This design was run with a modified .lib file in place of the original IHP SG13G2 PDK's. Gate delays, capacitances and power were changed (see the excerpt below), so these are not the results of the original IHP SG13G2. The PDK's .lef, .gds and wire RC files are unchanged.

**src/rtl/comparator_pkg.sv**
```systemverilog
// rtl/comparator_pkg.sv - shared word type and carry-lookahead helper for the comparator
package comparator_pkg;

    localparam int XLEN = 64;
    localparam int CLA_W = 4;
    localparam int CLA_GROUPS = XLEN / CLA_W;

    typedef logic [XLEN-1:0] word_t;

    // One 4-bit carry-lookahead group: returns {carry_out, sum[3:0]}.
    // Carries are formed from generate/propagate terms, never from a "+".
    function automatic logic [CLA_W:0] cla4(
        input logic [CLA_W-1:0] x,
        input logic [CLA_W-1:0] y,
        input logic             cin
    );
        logic [CLA_W-1:0] g;
        logic [CLA_W-1:0] p;
        logic [CLA_W-1:0] c;
        logic             cout;
        g    = x & y;
        p    = x ^ y;
        c[0] = cin;
        c[1] = g[0] | (p[0] & cin);
        c[2] = g[1] | (p[1] & g[0]) | (p[1] & p[0] & cin);
        c[3] = g[2] | (p[2] & g[1]) | (p[2] & p[1] & g[0]) | (p[2] & p[1] & p[0] & cin);
        cout = g[3] | (p[3] & g[2]) | (p[3] & p[2] & g[1]) | (p[3] & p[2] & p[1] & g[0])
             | (p[3] & p[2] & p[1] & p[0] & cin);
        return {cout, p ^ c};
    endfunction

endpackage

```
**src/rtl/comparator_adder64b.sv**
```systemverilog
// rtl/comparator_adder64b.sv - 64-bit add/subtract built from 16 rippled CLA groups
module adder64b
    import comparator_pkg::*;
(
    input  logic [63:0] a,
    input  logic [63:0] b,
    input  logic        sub,
    output logic [63:0] s,
    output logic        c_o
);

    logic [CLA_W:0]   grp;
    logic [CLA_W-1:0] bx;
    logic             carry;

    // Each group resolves its carries internally; only the group carry-out ripples on.
    always_comb begin
        s     = '0;
        grp   = '0;
        bx    = '0;
        carry = sub;
        for (int i = 0; i < CLA_GROUPS; i++) begin
            bx                   = b[i*CLA_W +: CLA_W] ^ {CLA_W{sub}};
            grp                  = cla4(a[i*CLA_W +: CLA_W], bx, carry);
            s[i*CLA_W +: CLA_W]  = grp[CLA_W-1:0];
            carry                = grp[CLA_W];
        end
        c_o = carry;
    end

endmodule

```
**src/rtl/comparator.sv**
```systemverilog
// rtl/comparator.sv - registered 64-bit difference with equal/unsigned/signed less-than flags
module comparator
    import comparator_pkg::*;
(
    input  logic        clk,
    input  logic        reset,
    input  logic        valid_i,
    input  logic [63:0] a,
    input  logic [63:0] b,
    output logic        valid_o,
    output logic [63:0] s,
    output logic        c_o,
    output logic        eq,
    output logic        lu,
    output logic        ls
);

    word_t diff;
    logic  diff_co;
    logic  eq_d;
    logic  lu_d;
    logic  ls_d;

    adder64b u_adder (
        .a   (a),
        .b   (b),
        .sub (1'b1),
        .s   (diff),
        .c_o (diff_co)
    );

    // Flags from the subtraction; when signs differ the difference bit may have
    // overflowed, so the sign of a alone decides the signed ordering.
    always_comb begin
        eq_d = (diff == '0);
        lu_d = ~diff_co;
        ls_d = (a[XLEN-1] != b[XLEN-1]) ? a[XLEN-1] : diff[XLEN-1];
    end

    // Results are captured every edge; valid only tags which ones carry meaning.
    always_ff @(posedge clk) begin
        if (reset) begin
            valid_o <= 1'b0;
            s       <= '0;
            c_o     <= 1'b0;
            eq      <= 1'b0;
            lu      <= 1'b0;
            ls      <= 1'b0;
        end else begin
            valid_o <= valid_i;
            s       <= diff;
            c_o     <= diff_co;
            eq      <= eq_d;
            lu      <= lu_d;
            ls      <= ls_d;
        end
    end

endmodule

```
**config.mk**
```make
export PLATFORM = ihp-sg13g2
export DESIGN_NAME = comparator
export DESIGN_NICKNAME = d
export VERILOG_FILES = /design/src/rtl/comparator_pkg.sv /design/src/rtl/comparator_adder64b.sv /design/src/rtl/comparator.sv
export SDC_FILE = /design/constraint.sdc
export NUM_CORES = 1
export LEC_CHECK = 0
export BUFFER_PORTS_ARGS = -buffer_cell sg13g2_buf_2
export CAP_MARGIN = 40
export CORE_UTILIZATION = 35
export CTS_CLUSTER_SIZE = 6
export DETAILED_ROUTE_END_ITERATION = 8
export LIB_FILES = /design/modified/sg13g2_stdcell_typ_1p20V_25C.lib
export PLACE_DENSITY_LB_ADDON = 0.1
export SLEW_MARGIN = 20
export SYNTH_ARGS = -nofsm -noshare
export SYNTH_HDL_FRONTEND = slang
export SYNTH_HIERARCHICAL = 1
export SYNTH_SLANG_ARGS = --single-unit
```
**constraint.sdc**
```tcl
create_clock -name clk -period 5.8 [get_ports clk]
set_input_delay 1.16 -clock clk [delete_from_list [all_inputs] [get_ports clk]]
set_output_delay 1.16 -clock clk [all_outputs]
set_load 0.05 [all_outputs]
```
**ihp-sg13g2_excerpts/config.mk**
```make
# Some lines of ihp-sg13g2/config.mk
# The design's config.mk overrides what is set with ?=.
export DONT_USE_CELLS += \
sg13g2_lgcp_1 \
sg13g2_sighold \
sg13g2_slgcp_1 \
sg13g2_dfrbp_2
export IO_PLACER_V ?= Metal2
export IO_PLACER_H ?= Metal3
export MIN_ROUTING_LAYER    ?= Metal2
export MAX_ROUTING_LAYER    ?= Metal5
```
**ihp-sg13g2_excerpts/tech.lef**
```lef
# Some lines of ihp-sg13g2/lef/sg13g2_tech.lef
LAYER Metal2
  TYPE ROUTING ;
  DIRECTION VERTICAL ;
  PITCH 0.48 ;
  WIDTH 0.20 ;
END Metal2
LAYER Metal3
  TYPE ROUTING ;
  DIRECTION HORIZONTAL ;
  PITCH 0.42 ;
  WIDTH 0.20 ;
END Metal3
LAYER Metal4
  TYPE ROUTING ;
  DIRECTION VERTICAL ;
  PITCH 0.48 ;
  WIDTH 0.20 ;
END Metal4
LAYER Metal5
  TYPE ROUTING ;
  DIRECTION HORIZONTAL ;
  PITCH 0.42 ;
  WIDTH 0.20 ;
END Metal5
# Some lines of ihp-sg13g2/lef/sg13g2_stdcell.lef
SITE CoreSite
  CLASS CORE ;
  SIZE 0.48 BY 3.78 ;
END CoreSite
```
**ihp-sg13g2_excerpts/setRC.tcl**
```tcl
# Some lines of ihp-sg13g2/setRC.tcl
# Resistance in kohm and capacitance in pF, per um of wire. Final timing uses extracted values instead.
set_layer_rc -layer Metal2 -resistance 2.53519E-03 -capacitance 1.69121E-04
set_layer_rc -layer Metal3 -resistance 1.54329E-03 -capacitance 1.82832E-04
set_layer_rc -layer Metal4 -resistance 6.31424E-04 -capacitance 1.66454E-04
set_layer_rc -layer Metal5 -resistance 6.84051E-04 -capacitance 8.57431E-05
set_wire_rc -signal -resistance 2.07259E-03 -capacitance 1.73072E-04
set_wire_rc -clock -resistance 2.48603E-03 -capacitance 1.44812E-04
```
**ihp-sg13g2_excerpts/modified/cells.lib**
```liberty
/* Modified .lib (not the original IHP SG13G2 values) */
/* Excerpt of the modified library that the flow read. Cells: for some kinds of gate, the type with
   the most total area after synthesis of run 1. Some cells of the worst setup path after layout of
   run 1 are included. Delay tables are given for some arcs of that path, cut to the rows and
   columns near its slews and loads. Of an arc's conditions, only those that set its delay on the
   path are kept. The other tables are samples, cut to their first index points. Everything else is
   left out. */
/* /design/modified/sg13g2_stdcell_typ_1p20V_25C.lib (modified) */
library (sg13g2_stdcell_typ_1p20V_25C) {
  delay_model : table_lookup;
  capacitive_load_unit (1,pf);
  leakage_power_unit : "1pW";
  time_unit : "1ns";
  voltage_unit : "1V";
  input_threshold_pct_fall : 50;
  input_threshold_pct_rise : 50;
  nom_voltage : 1.2;
  output_threshold_pct_fall : 50;
  output_threshold_pct_rise : 50;
  slew_lower_threshold_pct_fall : 20;
  slew_lower_threshold_pct_rise : 20;
  slew_upper_threshold_pct_fall : 80;
  slew_upper_threshold_pct_rise : 80;
  power_lut_template (POWER_7x7ds1) {
    variable_1 : input_transition_time;
    variable_2 : total_output_net_capacitance;
  }
  lu_table_template (TIMING_DELAY_7x7ds1) {
    variable_1 : input_net_transition;
    variable_2 : total_output_net_capacitance;
  }
  power_lut_template (passive_POWER_7x1ds1) {
    variable_1 : input_transition_time;
  }
  cell (sg13g2_a21oi_1) {
    area : 9.072;
    cell_leakage_power : 172.86;
    pin (Y) {
      direction : "output";
      function : "!((A1*A2)+B1)";
    }
    pin (A1) {
      direction : "input";
      capacitance : 0.00268239;
    }
    pin (A2) {
      direction : "input";
      capacitance : 0.00271405;
    }
    pin (B1) {
      direction : "input";
      capacitance : 0.00256168;
    }
  }
  cell (sg13g2_a21oi_2) {
    area : 14.5152;
    pin (Y) {
      direction : "output";
      function : "!((A1*A2)+B1)";
      timing () {
        related_pin : "A2";
        timing_sense : negative_unate;
        timing_type : combinational;
        cell_rise (TIMING_DELAY_7x7ds1) {
          index_1 ("0.0966, 0.174, 0.3294");
          index_2 ("0.001, 0.0468");
          values ( \
            "0.105255, 0.293267", \
            "0.126677, 0.330566", \
            "0.154158, 0.396452" \
          );
        }
      }
    }
    pin (A1) {
      direction : "input";
      capacitance : 0.00517361;
    }
    pin (A2) {
      direction : "input";
      capacitance : 0.00541145;
    }
    pin (B1) {
      direction : "input";
      capacitance : 0.0050197;
    }
  }
  cell (sg13g2_and2_1) {
    area : 9.072;
    cell_leakage_power : 192.654;
    pin (X) {
      direction : "output";
      function : "(A*B)";
    }
    pin (A) {
      direction : "input";
      capacitance : 0.00310192;
    }
    pin (B) {
      direction : "input";
      capacitance : 0.00309407;
    }
  }
  cell (sg13g2_and4_1) {
    area : 14.5152;
    pin (X) {
      direction : "output";
      function : "(A*B*C*D)";
      timing () {
        related_pin : "A";
        timing_sense : positive_unate;
        timing_type : combinational;
        cell_rise (TIMING_DELAY_7x7ds1) {
          index_1 ("0.0966, 0.174, 0.3294");
          index_2 ("0.001, 0.0234");
          values ( \
            "0.198527, 0.31383", \
            "0.232426, 0.348995", \
            "0.283607, 0.402954" \
          );
        }
      }
    }
    pin (A) {
      direction : "input";
      capacitance : 0.00289112;
    }
    pin (B) {
      direction : "input";
      capacitance : 0.00304486;
    }
    pin (C) {
      direction : "input";
      capacitance : 0.00303925;
    }
    pin (D) {
      direction : "input";
      capacitance : 0.00304896;
    }
  }
  cell (sg13g2_buf_1) {
    area : 7.2576;
    cell_leakage_power : 127.968;
    pin (X) {
      direction : "output";
      function : "A";
    }
    pin (A) {
      direction : "input";
      capacitance : 0.00287451;
    }
  }
  cell (sg13g2_buf_2) {
    area : 9.072;
    pin (X) {
      direction : "output";
      function : "A";
      timing () {
        related_pin : "A";
        timing_sense : positive_unate;
        timing_type : combinational;
        cell_rise (TIMING_DELAY_7x7ds1) {
          index_1 ("0.0186, 0.0966, 0.174");
          index_2 ("0.001, 0.0468");
          values ( \
            "0.058311, 0.13125", \
            "0.0972487, 0.171312", \
            "0.122442, 0.198046" \
          );
        }
      }
    }
    pin (A) {
      direction : "input";
      capacitance : 0.00332646;
    }
  }
  cell (sg13g2_dfrbpq_1) {
    area : 48.9888;
    cell_leakage_power : 576.883;
    pin (Q) {
      direction : "output";
      function : "IQ";
      timing () {
        related_pin : "CLK";
        timing_sense : non_unate;
        timing_type : rising_edge;
        cell_rise (TIMING_DELAY_7x7ds1) {
          index_1 ("0.0186, 0.0966");
          index_2 ("0.001, 0.0234");
          values ( \
            "0.282925, 0.401016", \
            "0.350928, 0.470061" \
          );
        }
      }
    }
    pin (CLK) {
      direction : "input";
      capacitance : 0.00312974;
      internal_power () {
        rise_power (passive_POWER_7x1ds1) {
          index_1 ("0.0186, 0.0966, 0.174");
          values ( \
            "0.0082851, 0.00799537, 0.00801517" \
          );
        }
      }
    }
    pin (D) {
      direction : "input";
      capacitance : 0.00160417;
    }
    pin (RESET_B) {
      direction : "input";
      capacitance : 0.00574793;
    }
    ff (IQ,IQN) {
      clear : "RESET_B'";
      clocked_on : "CLK";
      next_state : "D";
    }
  }
  cell (sg13g2_inv_1) {
    area : 5.4432;
    cell_leakage_power : 109.626;
    pin (Y) {
      direction : "output";
      function : "!(A)";
      timing () {
        related_pin : "A";
        timing_sense : negative_unate;
        timing_type : combinational;
        cell_rise (TIMING_DELAY_7x7ds1) {
          index_1 ("0.0186, 0.0966");
          index_2 ("0.001, 0.0234");
          values ( \
            "0.0308471, 0.127345", \
            "0.0597501, 0.191068" \
          );
        }
      }
    }
    pin (A) {
      direction : "input";
      capacitance : 0.00369901;
    }
  }
  cell (sg13g2_mux2_1) {
    area : 18.144;
    cell_leakage_power : 455.727;
    pin (X) {
      direction : "output";
      function : "(!S*A0)+(S*A1)";
      timing () {
        related_pin : "A0";
        timing_sense : positive_unate;
        timing_type : combinational;
        cell_rise (TIMING_DELAY_7x7ds1) {
          index_1 ("0.0186, 0.0966");
          index_2 ("0.001, 0.0234");
          values ( \
            "0.0793178, 0.150218", \
            "0.114972, 0.186207" \
          );
        }
      }
    }
    pin (A0) {
      direction : "input";
      capacitance : 0.00372594;
    }
    pin (A1) {
      direction : "input";
      capacitance : 0.00386538;
    }
    pin (S) {
      direction : "input";
      capacitance : 0.00676742;
    }
  }
  cell (sg13g2_nand2_1) {
    area : 7.2576;
    cell_leakage_power : 118.619;
    pin (Y) {
      direction : "output";
      function : "!(A*B)";
    }
    pin (A) {
      direction : "input";
      capacitance : 0.00392486;
    }
    pin (B) {
      direction : "input";
      capacitance : 0.00405024;
    }
  }
  cell (sg13g2_nand4_1) {
    area : 10.8864;
    pin (Y) {
      direction : "output";
      function : "!(A*B*C*D)";
      timing () {
        related_pin : "A";
        timing_sense : negative_unate;
        timing_type : combinational;
        cell_fall (TIMING_DELAY_7x7ds1) {
          index_1 ("0.0966, 0.174, 0.3294, 0.6408");
          index_2 ("0.001, 0.0234, 0.039");
          values ( \
            "0.129923, 0.420422, 0.612245", \
            "0.158657, 0.472282, 0.665313", \
            "0.199781, 0.566005, 0.76864", \
            "0.260033, 0.715051, 0.948113" \
          );
        }
      }
    }
    pin (A) {
      direction : "input";
      capacitance : 0.0039046;
    }
    pin (B) {
      direction : "input";
      capacitance : 0.00409406;
    }
    pin (C) {
      direction : "input";
      capacitance : 0.00411954;
    }
    pin (D) {
      direction : "input";
      capacitance : 0.0040791;
    }
  }
  cell (sg13g2_nor2b_1) {
    area : 9.072;
    cell_leakage_power : 214.926;
    pin (Y) {
      direction : "output";
      function : "!(A+!B_N)";
    }
    pin (A) {
      direction : "input";
      capacitance : 0.00371282;
    }
    pin (B_N) {
      direction : "input";
      capacitance : 0.00287773;
    }
  }
  cell (sg13g2_nor4_2) {
    area : 21.7728;
    pin (Y) {
      direction : "output";
      function : "!(A+B+C+D)";
      timing () {
        related_pin : "B";
        timing_sense : negative_unate;
        timing_type : combinational;
        cell_rise (TIMING_DELAY_7x7ds1) {
          index_1 ("0.0966, 0.174");
          index_2 ("0.001, 0.0468");
          values ( \
            "0.239825, 0.742393", \
            "0.269877, 0.781038" \
          );
        }
      }
    }
    pin (A) {
      direction : "input";
      capacitance : 0.00731378;
    }
    pin (B) {
      direction : "input";
      capacitance : 0.00726079;
    }
    pin (C) {
      direction : "input";
      capacitance : 0.00720352;
    }
    pin (D) {
      direction : "input";
      capacitance : 0.00702814;
    }
  }
  cell (sg13g2_o21ai_1) {
    area : 9.072;
    cell_leakage_power : 250.747;
    pin (Y) {
      direction : "output";
      function : "!((A1+A2)*B1)";
      timing () {
        related_pin : "A1";
        timing_sense : negative_unate;
        timing_type : combinational;
        cell_rise (TIMING_DELAY_7x7ds1) {
          index_1 ("0.0186, 0.0966");
          index_2 ("0.001, 0.0234");
          values ( \
            "0.0775361, 0.259407", \
            "0.110604, 0.296997" \
          );
        }
      }
      internal_power () {
        related_pin : "B1";
        rise_power (POWER_7x7ds1) {
          index_1 ("0.0186, 0.0966");
          index_2 ("0.001, 0.0234, 0.039");
          values ( \
            "0.00155353, 0.00202463, 0.00201764", \
            "0.00141284, 0.00180812, 0.00184387" \
          );
        }
      }
    }
    pin (A1) {
      direction : "input";
      capacitance : 0.0043493;
    }
    pin (A2) {
      direction : "input";
      capacitance : 0.00430937;
    }
    pin (B1) {
      direction : "input";
      capacitance : 0.00414042;
    }
  }
  cell (sg13g2_or2_1) {
    area : 9.072;
    cell_leakage_power : 164.3;
    pin (X) {
      direction : "output";
      function : "(A+B)";
    }
    pin (A) {
      direction : "input";
      capacitance : 0.00308594;
    }
    pin (B) {
      direction : "input";
      capacitance : 0.0028714;
    }
  }
  cell (sg13g2_or4_1) {
    area : 14.5152;
    pin (X) {
      direction : "output";
      function : "(A+B+C+D)";
      timing () {
        related_pin : "D";
        timing_sense : positive_unate;
        timing_type : combinational;
        cell_fall (TIMING_DELAY_7x7ds1) {
          index_1 ("0.0186, 0.0966");
          index_2 ("0.001, 0.0234, 0.039");
          values ( \
            "0.263141, 0.425311, 0.503656", \
            "0.311497, 0.474329, 0.551964" \
          );
        }
      }
    }
    pin (A) {
      direction : "input";
      capacitance : 0.00323481;
    }
    pin (B) {
      direction : "input";
      capacitance : 0.00312144;
    }
    pin (C) {
      direction : "input";
      capacitance : 0.00308049;
    }
    pin (D) {
      direction : "input";
      capacitance : 0.00297786;
    }
  }
  cell (sg13g2_tiehi) {
    area : 7.2576;
    cell_leakage_power : 126.584;
    pin (L_HI) {
      direction : "output";
      function : "1";
    }
  }
  cell (sg13g2_xnor2_1) {
    area : 14.5152;
    cell_leakage_power : 231.773;
    pin (Y) {
      direction : "output";
      function : "!(A^B)";
      internal_power () {
        related_pin : "B";
        rise_power (POWER_7x7ds1) {
          index_1 ("0.0186, 0.0966");
          index_2 ("0.001, 0.0234, 0.039");
          values ( \
            "0.00739783, 0.00736709, 0.00719925", \
            "0.00708425, 0.00723086, 0.00719523" \
          );
        }
      }
    }
    pin (A) {
      direction : "input";
      capacitance : 0.00612775;
    }
    pin (B) {
      direction : "input";
      capacitance : 0.00554626;
    }
  }
  cell (sg13g2_xor2_1) {
    area : 14.5152;
    pin (X) {
      direction : "output";
      function : "(A^B)";
      timing () {
        related_pin : "A";
        timing_sense : positive_unate;
        timing_type : combinational;
        when : "!B";
        cell_rise (TIMING_DELAY_7x7ds1) {
          index_1 ("0.0186, 0.0966, 0.174");
          index_2 ("0.001, 0.0234, 0.039");
          values ( \
            "0.0804556, 0.230317, 0.331622", \
            "0.121746, 0.270848, 0.372404", \
            "0.149645, 0.29804, 0.399396" \
          );
        }
      }
    }
    pin (A) {
      direction : "input";
      capacitance : 0.00626234;
    }
    pin (B) {
      direction : "input";
      capacitance : 0.00559781;
    }
  }
}
```
The following results are with the modified .lib, not the original.
After elaboration in Yosys (flattened, before gate mapping)
Cells that the tools add are included.
{ "word_totals": {"inputBits": 131, "elab_cells": 486, "output_inout_bits": 69, "register_bits": 69, "romBits": 0, "n_memories": 0, "latchBits": 0, "mem_bits_rw": 0} }
{ "classes": {"shifts": 0, "add_sub_neg": 0, "n_eq_ne": 1, "order_cmp": 0, "multipliers": 0, "bitwise_logic": 477, "n_reduce_logical": 1, "muxes": 1, "n_div": 0} }
{ "ops": {"columns": ["op", "count"], "rows": [
  ["$and 1x1->1", 252],
  ["$or 1x1->1", 160],
  ["$xor 4x4->4", 32],
  ["$and 4x4->4", 16],
  ["$logic_not 64->1", 1],
  ["$not 4->4", 16],
  ["$mux 1", 1],
  ["$ne 1x1->1", 1],
  ["$not 1->1", 1]
]} }

Logic depth before layout (Yosys ltp)
Gate-level depths: netlist of run 1.
{ "logic_depth": {"depth_word": 39, "depth_mapped": 26, "mapped_depth_nobuf": 19} }

Cells and area by module
Netlist of run 1, hierarchy kept.
{ "modules_own_cells": {"columns": ["mod", "area_each_um2", "cells_each", "n_inst", "seq_area_each_um2"], "rows": [
  ["adder64b", 10731.0, 1062, 1, 0.0],
  ["comparator", 4410.8, 172, 1, 3380.2]
]} }

Worst setup path before layout of run 1
No wires, ideal clock.
{ "synth_path": {"path_type": "input to register", "startpoint": "in b[10]", "endpoint": "reg eq", "cell_stages": 23, "arrival_time_ns": 5.596, "path_buffers": 4, "setup_ns": 0.228, "slack_ns": -0.025, "path_cell_list": "buf_2 nor2b_1 nor3_1 nor3_1 or2_1 nor4_1 nand2b_1 a221oi_1 buf_2 or4_1 a21oi_2 o21ai_1 buf_2 or2_1 a221oi_1 buf_2 o21ai_1 a221oi_1 xnor2_1 nor4_2 nand4_1 nor4_1 and4_1"} }
{ "synth_between": {"elab_cells_between_ends": 139, "cone_classes": "bitwise: 138; reduce/logical: 1"} }
{ "synth_lines": {"columns": ["item", "line", "rtl"], "rows": [
  ["start: declaration", "comparator.sv:9", "input logic [63:0] b,"],
  ["$not 4->4 (no source line) (*)", null, null],
  ["$and 4x4->4 / $xor 4x4->4 (equally long branches)", "comparator_pkg.sv:21, comparator_pkg.sv:22", null],
  ["$and 1x1->1, on equally long branches", "comparator_pkg.sv:27, comparator_pkg.sv:28", null],
  ["$or 1x1->1 (tied with other cells) (2 in a row)", "comparator_pkg.sv:27", "cout = g[3] | (p[3] & g[2]) | (p[3] & p[2] & g[1]) | (p[3] & p[2] & p[1] & g[0])"],
  ["$or 1x1->1 / $and 1x1->1 (equally long branches)", "comparator_pkg.sv:27, comparator_pkg.sv:28", null],
  ["$or 1x1->1 (*)", "comparator_pkg.sv:28", "| (p[3] & p[2] & p[1] & p[0] & cin);"],
  ["$and 1x1->1 (*)", "comparator_pkg.sv:28", null],
  ["$or 1x1->1 (*)", "comparator_pkg.sv:28", null],
  ["[... 3 more ...]", null, null],
  ["$or 1x1->1 (*)", "comparator_pkg.sv:28", null],
  ["$and 1x1->1 (*)", "comparator_pkg.sv:28", null],
  ["$or 1x1->1 (*)", "comparator_pkg.sv:28", null],
  ["$and 1x1->1 (*)", "comparator_pkg.sv:28", null],
  ["$or 1x1->1 (*)", "comparator_pkg.sv:28", null],
  ["$xor 4x4->4 (*)", "comparator_pkg.sv:29", "return {cout, p ^ c};"],
  ["net diff[32]", "comparator.sv:18", "word_t diff;"],
  ["$logic_not 64->1 (*)", "comparator.sv:35", "eq_d = (diff == '0);"],
  ["end signal: assignment", "comparator.sv:53", "eq <= eq_d;"],
  ["end: declaration", "comparator.sv:13", "output logic eq,"]
]} }
The timed path passes the listed nets; every way through them passes the cells marked *.
A chain may end at the register's enable or synchronous reset.

Worst setup path after layout of run 1
{ "layout_path": {"startpoint": "in b[5]", "endpoint": "reg eq"} }
{ "layout_between": {"elab_cells_between_ends": 150, "cone_classes": "bitwise: 149; reduce/logical: 1"} }
{ "layout_lines": {"columns": ["item", "line"], "rows": [
  ["$not 4->4 (no source line) (*)", null],
  ["$and 4x4->4 / $xor 4x4->4 (equally long branches)", "comparator_pkg.sv:21, comparator_pkg.sv:22"],
  ["$and 1x1->1, on equally long branches", "comparator_pkg.sv:27, comparator_pkg.sv:28"],
  ["$or 1x1->1 (tied with other cells)", "comparator_pkg.sv:27"],
  ["$or 1x1->1 / $and 1x1->1 (equally long branches)", "comparator_pkg.sv:27, comparator_pkg.sv:28"],
  ["$or 1x1->1 (*)", "comparator_pkg.sv:28"],
  ["$and 1x1->1 (*)", "comparator_pkg.sv:28"],
  ["$or 1x1->1 (*)", "comparator_pkg.sv:28"],
  ["[... 5 more ...]", null],
  ["$or 1x1->1 (*)", "comparator_pkg.sv:28"],
  ["$and 1x1->1 (*)", "comparator_pkg.sv:28"],
  ["$or 1x1->1 (*)", "comparator_pkg.sv:28"],
  ["$and 1x1->1 (*)", "comparator_pkg.sv:28"],
  ["$or 1x1->1 (*)", "comparator_pkg.sv:28"],
  ["$xor 4x4->4 (*)", "comparator_pkg.sv:29"],
  ["net diff[32]", "comparator.sv:18"],
  ["$logic_not 64->1 (*)", "comparator.sv:35"]
]} }
Marked as above.

Use of the excerpt's cells after synthesis of run 1
{ "synth_cell_usage": {"columns": ["lib_cell", "count", "area_um2"], "rows": [
  ["dfrbpq_1", 69, 3380.2],
  ["xnor2_1", 137, 1988.6],
  ["o21ai_1", 119, 1079.6],
  ["nor2b_1", 90, 816.5],
  ["a21oi_1", 85, 771.1],
  ["nand2_1", 79, 573.4],
  ["buf_1", 66, 479.0],
  ["xor2_1", 33, 479.0],
  ["inv_1", 70, 381.0],
  ["mux2_1", 13, 235.9],
  ["nand4_1", 21, 228.6],
  ["or2_1", 24, 217.7],
  ["and2_1", 23, 208.7],
  ["buf_2", 22, 199.6],
  ["nor4_2", 9, 196.0],
  ["a21oi_2", 3, 43.5],
  ["and4_1", 3, 43.5],
  ["or4_1", 3, 43.5],
  ["tiehi", 1, 7.3],
  ["types not in the excerpt (19)", 364, 3769.2],
  ["all cells", 1234, 15141.8]
]} }

Cell delays on the worst setup path of the routed design of run 1
Loads are pin plus wire capacitance. Wire resistance can move a delay away from a plain table lookup.
{ "layout_path_start": {"path_type": "input to register", "input_arrival_ns": 1.1600} }
{ "layout_path_arcs": {"columns": ["lib_cell", "pins", "edges", "wire_delay_in_ns", "input_transition_ns", "load_cap_pF", "cell_delay_ns"], "rows": [
  ["buf_2", "A to X", "rise to rise", 0.0000, 0.0001, 0.0079, 0.0600],
  ["buf_1", "A to X", "rise to rise", 0.0000, 0.0277, 0.0124, 0.0904],
  ["buf_2", "A to X", "rise to rise", 0.0001, 0.0609, 0.0278, 0.1224],
  ["xor2_1", "A to X", "rise to rise", 0.0002, 0.0694, 0.0095, 0.1639],
  ["nor2_1", "A to Y", "rise to fall", 0.0001, 0.1170, 0.0040, 0.1194],
  ["a221oi_1", "B2 to Y", "fall to rise", 0.0000, 0.0749, 0.0096, 0.2755],
  ["buf_1", "A to X", "rise to rise", 0.0002, 0.2458, 0.0095, 0.1490],
  ["nor3_2", "C to Y", "rise to fall", 0.0001, 0.0556, 0.0137, 0.0911],
  ["buf_2", "A to X", "fall to fall", 0.0001, 0.1190, 0.0178, 0.1325],
  ["o21ai_1", "A1 to Y", "fall to rise", 0.0003, 0.0434, 0.0047, 0.1182],
  ["a221oi_1", "A2 to Y", "rise to fall", 0.0000, 0.1004, 0.0072, 0.1592],
  ["buf_4", "A to X", "fall to fall", 0.0001, 0.1724, 0.0394, 0.1576],
  ["or4_1", "D to X", "fall to fall", 0.0004, 0.0498, 0.0172, 0.4001],
  ["a21oi_2", "A2 to Y", "fall to rise", 0.0003, 0.1672, 0.0188, 0.2034],
  ["o21ai_1", "A2 to Y", "rise to fall", 0.0004, 0.1484, 0.0152, 0.1686],
  ["or2_1", "B to X", "fall to fall", 0.0002, 0.1303, 0.0034, 0.2525],
  ["a221oi_1", "A1 to Y", "fall to rise", 0.0000, 0.0587, 0.0048, 0.2082],
  ["buf_2", "A to X", "rise to rise", 0.0000, 0.1722, 0.0415, 0.1885],
  ["o21ai_1", "A2 to Y", "rise to fall", 0.0004, 0.0993, 0.0034, 0.0864],
  ["a221oi_1", "A2 to Y", "fall to rise", 0.0000, 0.0620, 0.0063, 0.2454],
  ["xnor2_1", "B to Y", "rise to fall", 0.0001, 0.1954, 0.0158, 0.1890],
  ["nor4_2", "B to Y", "fall to rise", 0.0002, 0.1344, 0.0050, 0.2985],
  ["nand4_1", "A to Y", "rise to fall", 0.0000, 0.2120, 0.0055, 0.2338],
  ["nor4_1", "A to Y", "fall to rise", 0.0001, 0.1901, 0.0046, 0.3715],
  ["and4_1", "A to X", "rise to rise", 0.0000, 0.2887, 0.0027, 0.2792]
]} }
{ "layout_capture": {"arrival_time_ns": 5.9275, "required_ns": 5.9108, "slack_ns": -0.0167} }

The following results are with the modified .lib, not the original.
==> flow_summary.json, run 1 <==
{
  "status": "finished with violations",
  "violations": "fanout limit, setup timing",
  "instances_no_fill": 1702,
  "vias_per_cell": 5.59,
  "drv_slew": 0,
  "nets": 1824,
  "antenna_found_initial": 0,
  "dieWidth_um": 243,
  "setup_ws_ps": -16.7,
  "grt_pass1_vias": 9636,
  "drc": 0,
  "fillers": 2737,
  "tightest_slew_ps": 505,
  "utilization": 0.462,
  "max_stage_delay_ps": 400,
  "synth-xor-area-share": 0.163,
  "core_area_um2": 42300,
  "fp.dieArea_um2": 59100,
  "multi_input_area_um2": 10500,
  "hpwl_mm": 33.5,
  "grt_util_metal2": 0.201,
  "hold_violations": 0,
  "synth_comb_area_leader": "simple AND/OR/NAND/NOR gates",
  "crit_path_max_fanout": 7,
  "ys_seq_area_frac": 0.223,
  "finalSetupViolCount": 1,
  "grtUsagemetal3": 0.159,
  "start_util": 0.358,
  "synthSimpleGateAreaFrac": 0.315,
  "clock-sinks": 69,
  "syn_area_um2": 15100,
  "maxSlewHeadroom": 0.798,
  "synthTopCellsByArea": "dfrbpq_1, xnor2_1, o21ai_1, nor2b_1, a21oi_1",
  "synth.most_common_cell": "xnor2_1",
  "power_mw": 2.12,
  "hold_path_class": "in -> reg",
  "place_area_um2": 18600,
  "tapCellCount": 0,
  "worst-path-buf-inv": 7,
  "leakagePower_nw": 3060,
  "overflow": 0,
  "path_delay_family": "simple AND/OR/NAND/NOR gates",
  "cp-end-kind": "flip-flop",
  "avgSynthCellArea_um2": 12.3,
  "rsz0062_at_grt": "yes",
  "powerDensity_nw_per_um2": 108,
  "synth_top_area_frac": 0.223,
  "required_ps": 5910,
  "crit_path_top_delay_cell": "or4_1",
  "ys.flop_type": "dfrbpq_1",
  "io_pins": 200,
  "fin_crit_ps": 5820,
  "dpl.cell_count": 1671,
  "fp.dieH_um": 243,
  "final.setup.tns_ps": -16.7,
  "grt.total_usage": 0.0892,
  "final_area_um2": 19500,
  "area_growth_pct": 29.0,
  "root_buffer": "buf_8",
  "wl_per_cell_um": 23.7,
  "drive_gt1_frac": 0.163,
  "cts_buffer_depth": 2,
  "top_usage_layer": "Metal2",
  "synth_compound_area_frac": 0.200,
  "cp.arrival_ps": 5930,
  "cp-start-kind": "primary input",
  "first_iter_violations": 420,
  "drtAntennaViolNets": 0,
  "vias": 9511,
  "area.sequential_um2": 3380,
  "grt_use_metal4": 0,
  "synth_top_cell_by_area": "dfrbpq_1",
  "rows": 54,
  "synth-warning-count": 4,
  "io_buffer_count": 199,
  "fin_crit_sh": 1.00,
  "critPathKind": "in -> reg",
  "drv_fanout": 1,
  "muxShareOfSynthArea": 0.0156,
  "maxCapViolCount": 0,
  "htreeDepth": 4,
  "synth-seq-cells": 69,
  "vdd.ir_drop.worst_uv": 1880,
  "synth.top_cells.by_count": "xnor2_1, o21ai_1, nor2b_1",
  "dr.pass1.iters": 5,
  "grt_max_degree": 164,
  "diodes": 0,
  "fmax_mhz": 172,
  "cts_tree": "done",
  "ys_types": 38,
  "grt_pass1_wl_mm": 61.3,
  "place_congestion": 0.530,
  "path_clk_slew_ps": 30,
  "wirelength_mm": 40.3,
  "synth_cells": 1234,
  "numCtsBuffers": 17
}
-- logic make-up (layout without fill, tap and decap cells) --
group           Yosys count  count (layout)
mux                      13              13
flops                    69              69
compound gates          296             296
other cells               1              72
buf+inv                 169             566
simple gates            516             516
xor+xnor                170             170
-- what timing repair did --
action | in CTS | in global routing
gates resized for setup | 5 | 1
hold buffers | 0 | 0
setup buffers | 2 | 1
setup endpoints to repair | 1 | 1
pin swaps | 11 | 1
-- layout make-up --
type                       instances  area share
inverter                          71      0.0199
sequential                        69       0.173
tie                               72      0.0267
multi-input combinational        995       0.539
timing repair buffer             467       0.198
clock buffer                      28      0.0435
-- path summary, 6_finish.rpt --
| check | depth (start not counted) | slack (ps) | to | from |
|---|---|---|---|---|
| max | 25 | -20 | eq | b[5] |
| min | 2 | 1050 | valid_o | valid_i |
-- report_power, final --
group          switching, mW  internal, mW
combinational          0.527         0.325
clock                  0.211         0.476
sequential            0.0181         0.556
-- flip-flops by register name (all words and copies together) (netlist names) --
register  count
s            64
c_o           1
eq            1
ls            1
lu            1
valid_o       1
-- layer usage --
metal   routed length (µm)  vias up
Metal1                   -     5086
Metal2               19700     4290
Metal3               20000      135
Metal4                 644        0
Metal5                   0        -
-- placed cells by master, fill, tap and decap left out, types with 4 or more instances in the layout --
cell type and instances:
buf_1 247, buf_2 227, xnor2_1 137, o21ai_1 119
nor2b_1 90, nor2_1 85, a21oi_1 84, nand2_1 79
tiehi 72, inv_1 70, dfrbpq_1 69, nand2b_1 51
nand3_1 38, a221oi_1 33, xor2_1 33, a22oi_1 31
nor3_1 30, a21o_1 25, or2_1 24, and2_1 23
nand4_1 21, buf_16 17, nand3b_1 16, mux2_1 13
nor4_2 12, nor4_1 11, or3_1 9, and3_1 9
nor3_2 4, nor2_2 4, a21oi_2 4
-- through the flow --
| step | setup slack [ps] | hold slack, ps |
|---|---|---|
| floorplan | 2.29 | 1330 |
| global placement | -806 | 1410 |
| detailed placement | -672 | 1410 |
| CTS | -45.4 | 1010 |
| global route | -472 | 1000 |
| finish | -16.7 | 1050 |
(Power assumes the default switching activity.)
==> inputs of run 2 (changes only) <==
clock period = 6.85 ns   (was 5.8 ns; I/O delays follow)
The following results are with the modified .lib, not the original.
==> flow_summary.json, run 2 (synthesis results as in run 1) <==
{
  "pre_cts_slack_ps": -403,
  "fp.dieArea_um2": 59100,
  "hold_violations": 0,
  "overflow": 0,
  "tapCellCount": 0,
  "area.sequential_um2": 3380,
  "crit_path_max_fanout": 7,
  "p_comb_frac": 0.382,
  "vias": 8750,
  "p_seq_frac": 0.280,
  "drive_gt1_frac": 0.177,
  "fp.dieH_um": 243,
  "place_congestion": 0.518,
  "fmax_mhz": 154,
  "drv_slew": 0,
  "leakagePower_nw": 3250,
  "drc": 0,
  "critPathKind": "in -> reg",
  "grt_max_degree": 164,
  "cts_buffer_depth": 2,
  "path_clk_slew_ps": 30,
  "cts_tree": "done",
  "io_pins": 200,
  "root_buffer": "buf_8",
  "clock-sinks": 69,
  "switching_share": 0.359,
  "hold_path_class": "in -> reg",
  "rows": 54,
  "wl_metal2_mm": 20.1,
  "dieWidth_um": 243,
  "mostFrequentLayoutCells": "buf_2, xnor2_1, o21ai_1",
  "start_util": 0.358,
  "cp-end-kind": "flip-flop",
  "internal-power_mw": 1.11,
  "wl_per_cell_um": 26.6,
  "largest_reg_flops": 64,
  "nets": 1615,
  "final_common_cell": "buf_2",
  "wirelength_mm": 39.7,
  "tightest_slew_ps": 573,
  "numCtsBuffers": 17,
  "metal4_length_um": 524,
  "cp.arrival_ps": 6590,
  "dpl.cell_count": 1448,
  "area_growth_pct": 18.4,
  "htreeDepth": 4,
  "cp-start-kind": "primary input",
  "p_switching_mw": 0.623,
  "powerDensity_nw_per_um2": 96.8,
  "vias_per_cell": 5.86,
  "clockPowerShare": 0.338,
  "grt_pass1_vias": 8861,
  "hold_buffers": 0,
  "hpwl_mm": 32.2,
  "vdd.ir_drop.worst_uv": 1870,
  "fillers": 2834,
  "holdPathStages": 2,
  "wl_metal3_mm": 19.1,
  "grt_pass1_wl_mm": 59.5,
  "finalSetupViolCount": 0,
  "instances_no_fill": 1493,
  "regMostFlops": "s",
  "io_buffer_count": 199,
  "drtAntennaViolNets": 0,
  "multi_input_area_um2": 10500,
  "fin_crit_ps": 6470,
  "core_area_um2": 42300,
  "diodes": 0,
  "setup_ws_ps": 377,
  "dr.pass1.iters": 4,
  "status": "finished with violations",
  "drv_fanout": 1,
  "first_iter_violations": 395,
  "maxCapViolCount": 0,
  "required_ps": 6970,
  "fin_crit_sh": 0.945,
  "grt.total_usage": 0.0876,
  "antenna_found_initial": 0,
  "violations": "fanout limit",
  "maxSlewHeadroom": 0.771
}
## run 2: stage by stage
stage / instance area, µm² / hold WS (ps) / setup TNS [ps] / utilization / power, mW
after global routing: 17900 / 1210 / -70.5 / 0.424 / 1.83
after global placement: 16900 / 1590 / -348 / 0.399 / 1.15
after floorplan: 15700 / 1540 / 0 / - / 0.961
after detailed placement: 16900 / 1580 / -403 / 0.399 / 1.15
after CTS: 17800 / 1200 / 0 / 0.420 / 1.74
final: 17900 / 1220 / 0 / 0.424 / 1.74
## run 2: cell type report
type | count | share of cell area
tie | 72 | 0.0291
multi-input combinational | 995 | 0.588
sequential | 69 | 0.188
timing repair buffer | 258 | 0.126
clock buffer | 28 | 0.0473
inverter | 71 | 0.0217
## run 2: final timing paths
check              from  endpoint  slack, ps
setup / recovery   a[6]        eq        380
hold / removal    reset     s[40]       1220
## run 2: timing repair
action	4_1_cts	5_1_grt
setup endpoints to repair	1	1
setup buffers	2	15
gates cloned	0	0
hold endpoints to repair	0	0
resized for setup	0	5
pin swaps	1	10
## run 2: routing by layer
layer   up-vias  part of all wire  track usage
Metal4        2             0.013      0.00111
Metal5        -          0.000050            0
Metal3      113              0.48        0.153
Metal1     4673                 -            -
Metal2     3962              0.51        0.201
## run 2: worst max-delay path, cell delays in order
cell and delay (ps):
buf_2 90, buf_1 160, nand2b_1 160, nand2_1 120, nor2_1 100, a221oi_1 220, buf_2 150, nor3_2 70
buf_2 130, buf_1 80, o21ai_1 140, a221oi_1 160, buf_4 150, or4_1 480, a21oi_2 220, o21ai_1 240
or2_1 290, a221oi_1 200, buf_1 220, o21ai_1 100, a221oi_1 280, xnor2_1 220, nor4_2 330, nand4_1 290
nor4_2 330, and4_1 290
## run 2: power by group through the flow
stage                     clock network [mW]  logic [mW]  registers (mW)
after global routing                   0.614       0.728           0.490
after floorplan                            0       0.370           0.591
after global placement                     0       0.656           0.492
final                                  0.587       0.664           0.486
after CTS                              0.596       0.661           0.487
after detailed placement                   0       0.659           0.491
==> inputs of run 3 (changes only) <==
CELL_PAD_IN_SITES_DETAIL_PLACEMENT = 0   (was not set)
CELL_PAD_IN_SITES_GLOBAL_PLACEMENT = 1   (was not set)
The following results are with the modified .lib, not the original.
==> flow_summary.json, run 3 (synthesis results as in run 1) <==
{
  "io_buffer_count": 199,
  "rows": 54,
  "wl_metal3_mm": 19.2,
  "final_common_cell": "buf_2",
  "start_util": 0.358,
  "place_congestion": 0.516,
  "diodes": 0,
  "largest_reg_flops": 64,
  "area_growth_pct": 17.9,
  "grt_max_degree": 164,
  "utilization": 0.422,
  "io_pins": 200,
  "cts_tree": "done",
  "fp.dieArea_um2": 59100,
  "cp.arrival_ps": 6480,
  "powerDensity_nw_per_um2": 98.1,
  "dieWidth_um": 243,
  "antenna_found_initial": 0,
  "fin_crit_ps": 6360,
  "first_iter_violations": 518,
  "nets": 1607,
  "status": "finished with violations",
  "vdd.ir_drop.worst_uv": 3210,
  "holdWs_ps": 1250,
  "path_clk_slew_ps": 30,
  "grt_pass1_wl_mm": 60.1,
  "required_ps": 6980,
  "fmax_mhz": 157,
  "htreeDepth": 4,
  "leakagePower_nw": 3290,
  "violations": "fanout limit",
  "cts_buffer_depth": 2,
  "hold_path_class": "in -> reg",
  "hpwl_mm": 32.3,
  "grt_pass1_vias": 8939,
  "tightest_slew_ps": 621,
  "multi_input_area_um2": 10500,
  "mostFrequentLayoutCells": "buf_2, xnor2_1, o21ai_1",
  "vias_per_cell": 5.92,
  "regMostFlops": "s",
  "drive_gt1_frac": 0.176,
  "drv_slew": 0,
  "vias": 8797,
  "route.top_layer_used": "Metal4",
  "metal4_length_um": 676,
  "core_area_um2": 42300,
  "cp-end-kind": "flip-flop",
  "hold_violations": 0,
  "finalSetupViolCount": 0,
  "crit_path_max_fanout": 7,
  "root_buffer": "buf_8",
  "clock-sinks": 69,
  "numCtsBuffers": 17,
  "wl_per_cell_um": 27.0,
  "maxSlewHeadroom": 0.752,
  "tapCellCount": 0,
  "cp-start-kind": "primary input",
  "overflow": 0,
  "wl_metal2_mm": 20.2,
  "fillers": 2797,
  "dr.pass1.iters": 5,
  "hold_buffers": 0,
  "critPathKind": "in -> reg",
  "drc": 0,
  "maxCapViolCount": 0,
  "area.sequential_um2": 3380,
  "fp.dieH_um": 243,
  "wirelength_mm": 40.1,
  "grt.total_usage": 0.0889,
  "drtAntennaViolNets": 0,
  "fin_crit_sh": 0.928,
  "drv_fanout": 1
}
[run 3: cell types whose count changed in the layout (fill, tap and decap cells not counted)]
cell	before	now
nor4_1	11	13
buf_4	1	0
nor4_2	12	10
buf_1	51	45
a21oi_2	4	5
a21oi_1	84	83
buf_2	217	216
nor2b_2	2	1
nor2b_1	89	90
[run 3: layer usage]
metal,up-vias,global-route usage
Metal2,4031,0.207
Metal3,109,0.153
Metal5,-,0
Metal1,4657,-
Metal4,0,0
[run 3: power breakdown]
| group | total, mW | switching [mW] | internal, mW |
|---|---|---|---|
| logic | 0.664 | 0.430 | 0.234 |
| clock network | 0.603 | 0.197 | 0.403 |
| registers | 0.484 | 0.0134 | 0.471 |
[run 3: final timing paths]
check	start	end	slack, ps	cells past startpoint
setup / recovery	a[0]	eq	490	24
hold / removal	valid_i	valid_o	1250	2
[run 3: cell type report]
type                    instances  share of cell area
tie cells                      72              0.0293
inverters                      71              0.0218
multi-input cells             995               0.589
clock buffers                  28              0.0476
repair buffers                250               0.123
flip-flops and latches         69               0.189
[run 3: what timing repair did]
action                                  in CTS  in global routing
gates resized for setup                      0                  3
endpoints found under the setup margin       0                  1
setup buffers                                0                 10
[run 3: critical path, cell delays in order]
cell and delay, ps:
buf_2 90, nand2b_1 150, a21oi_1 150, a221oi_1 250
a22oi_1 190, buf_2 140, nor3_2 240, buf_1 170
o21ai_1 90, a221oi_1 280, or4_1 340, a21oi_2 140
o21ai_1 230, buf_1 210, and3_1 210, a221oi_1 70
buf_1 200, mux2_1 180, nand3b_1 160, xnor2_1 250
nor4_2 430, nand4_1 290, nor4_1 330, and4_1 310
[run 3: per-stage QoR]
step / cell area [µm²] / setup TNS (ps) / instances / setup WS, ps / total power, mW
6_report: 17800 / 0 / 1485 / 495 / 1.75
5_1_grt: 17800 / -4.59 / 1485 / -4.59 / 1.85
4_1_cts: 17700 / 0 / 1475 / 57.5 / 1.76
3_5_place_dp: 16900 / -333 / 1447 / -333 / 1.15
3_3_place_gp: 16900 / -136 / 1447 / -136 / 1.15
2_1_floorplan: 15700 / 0 / 1305 / 815 / 0.961
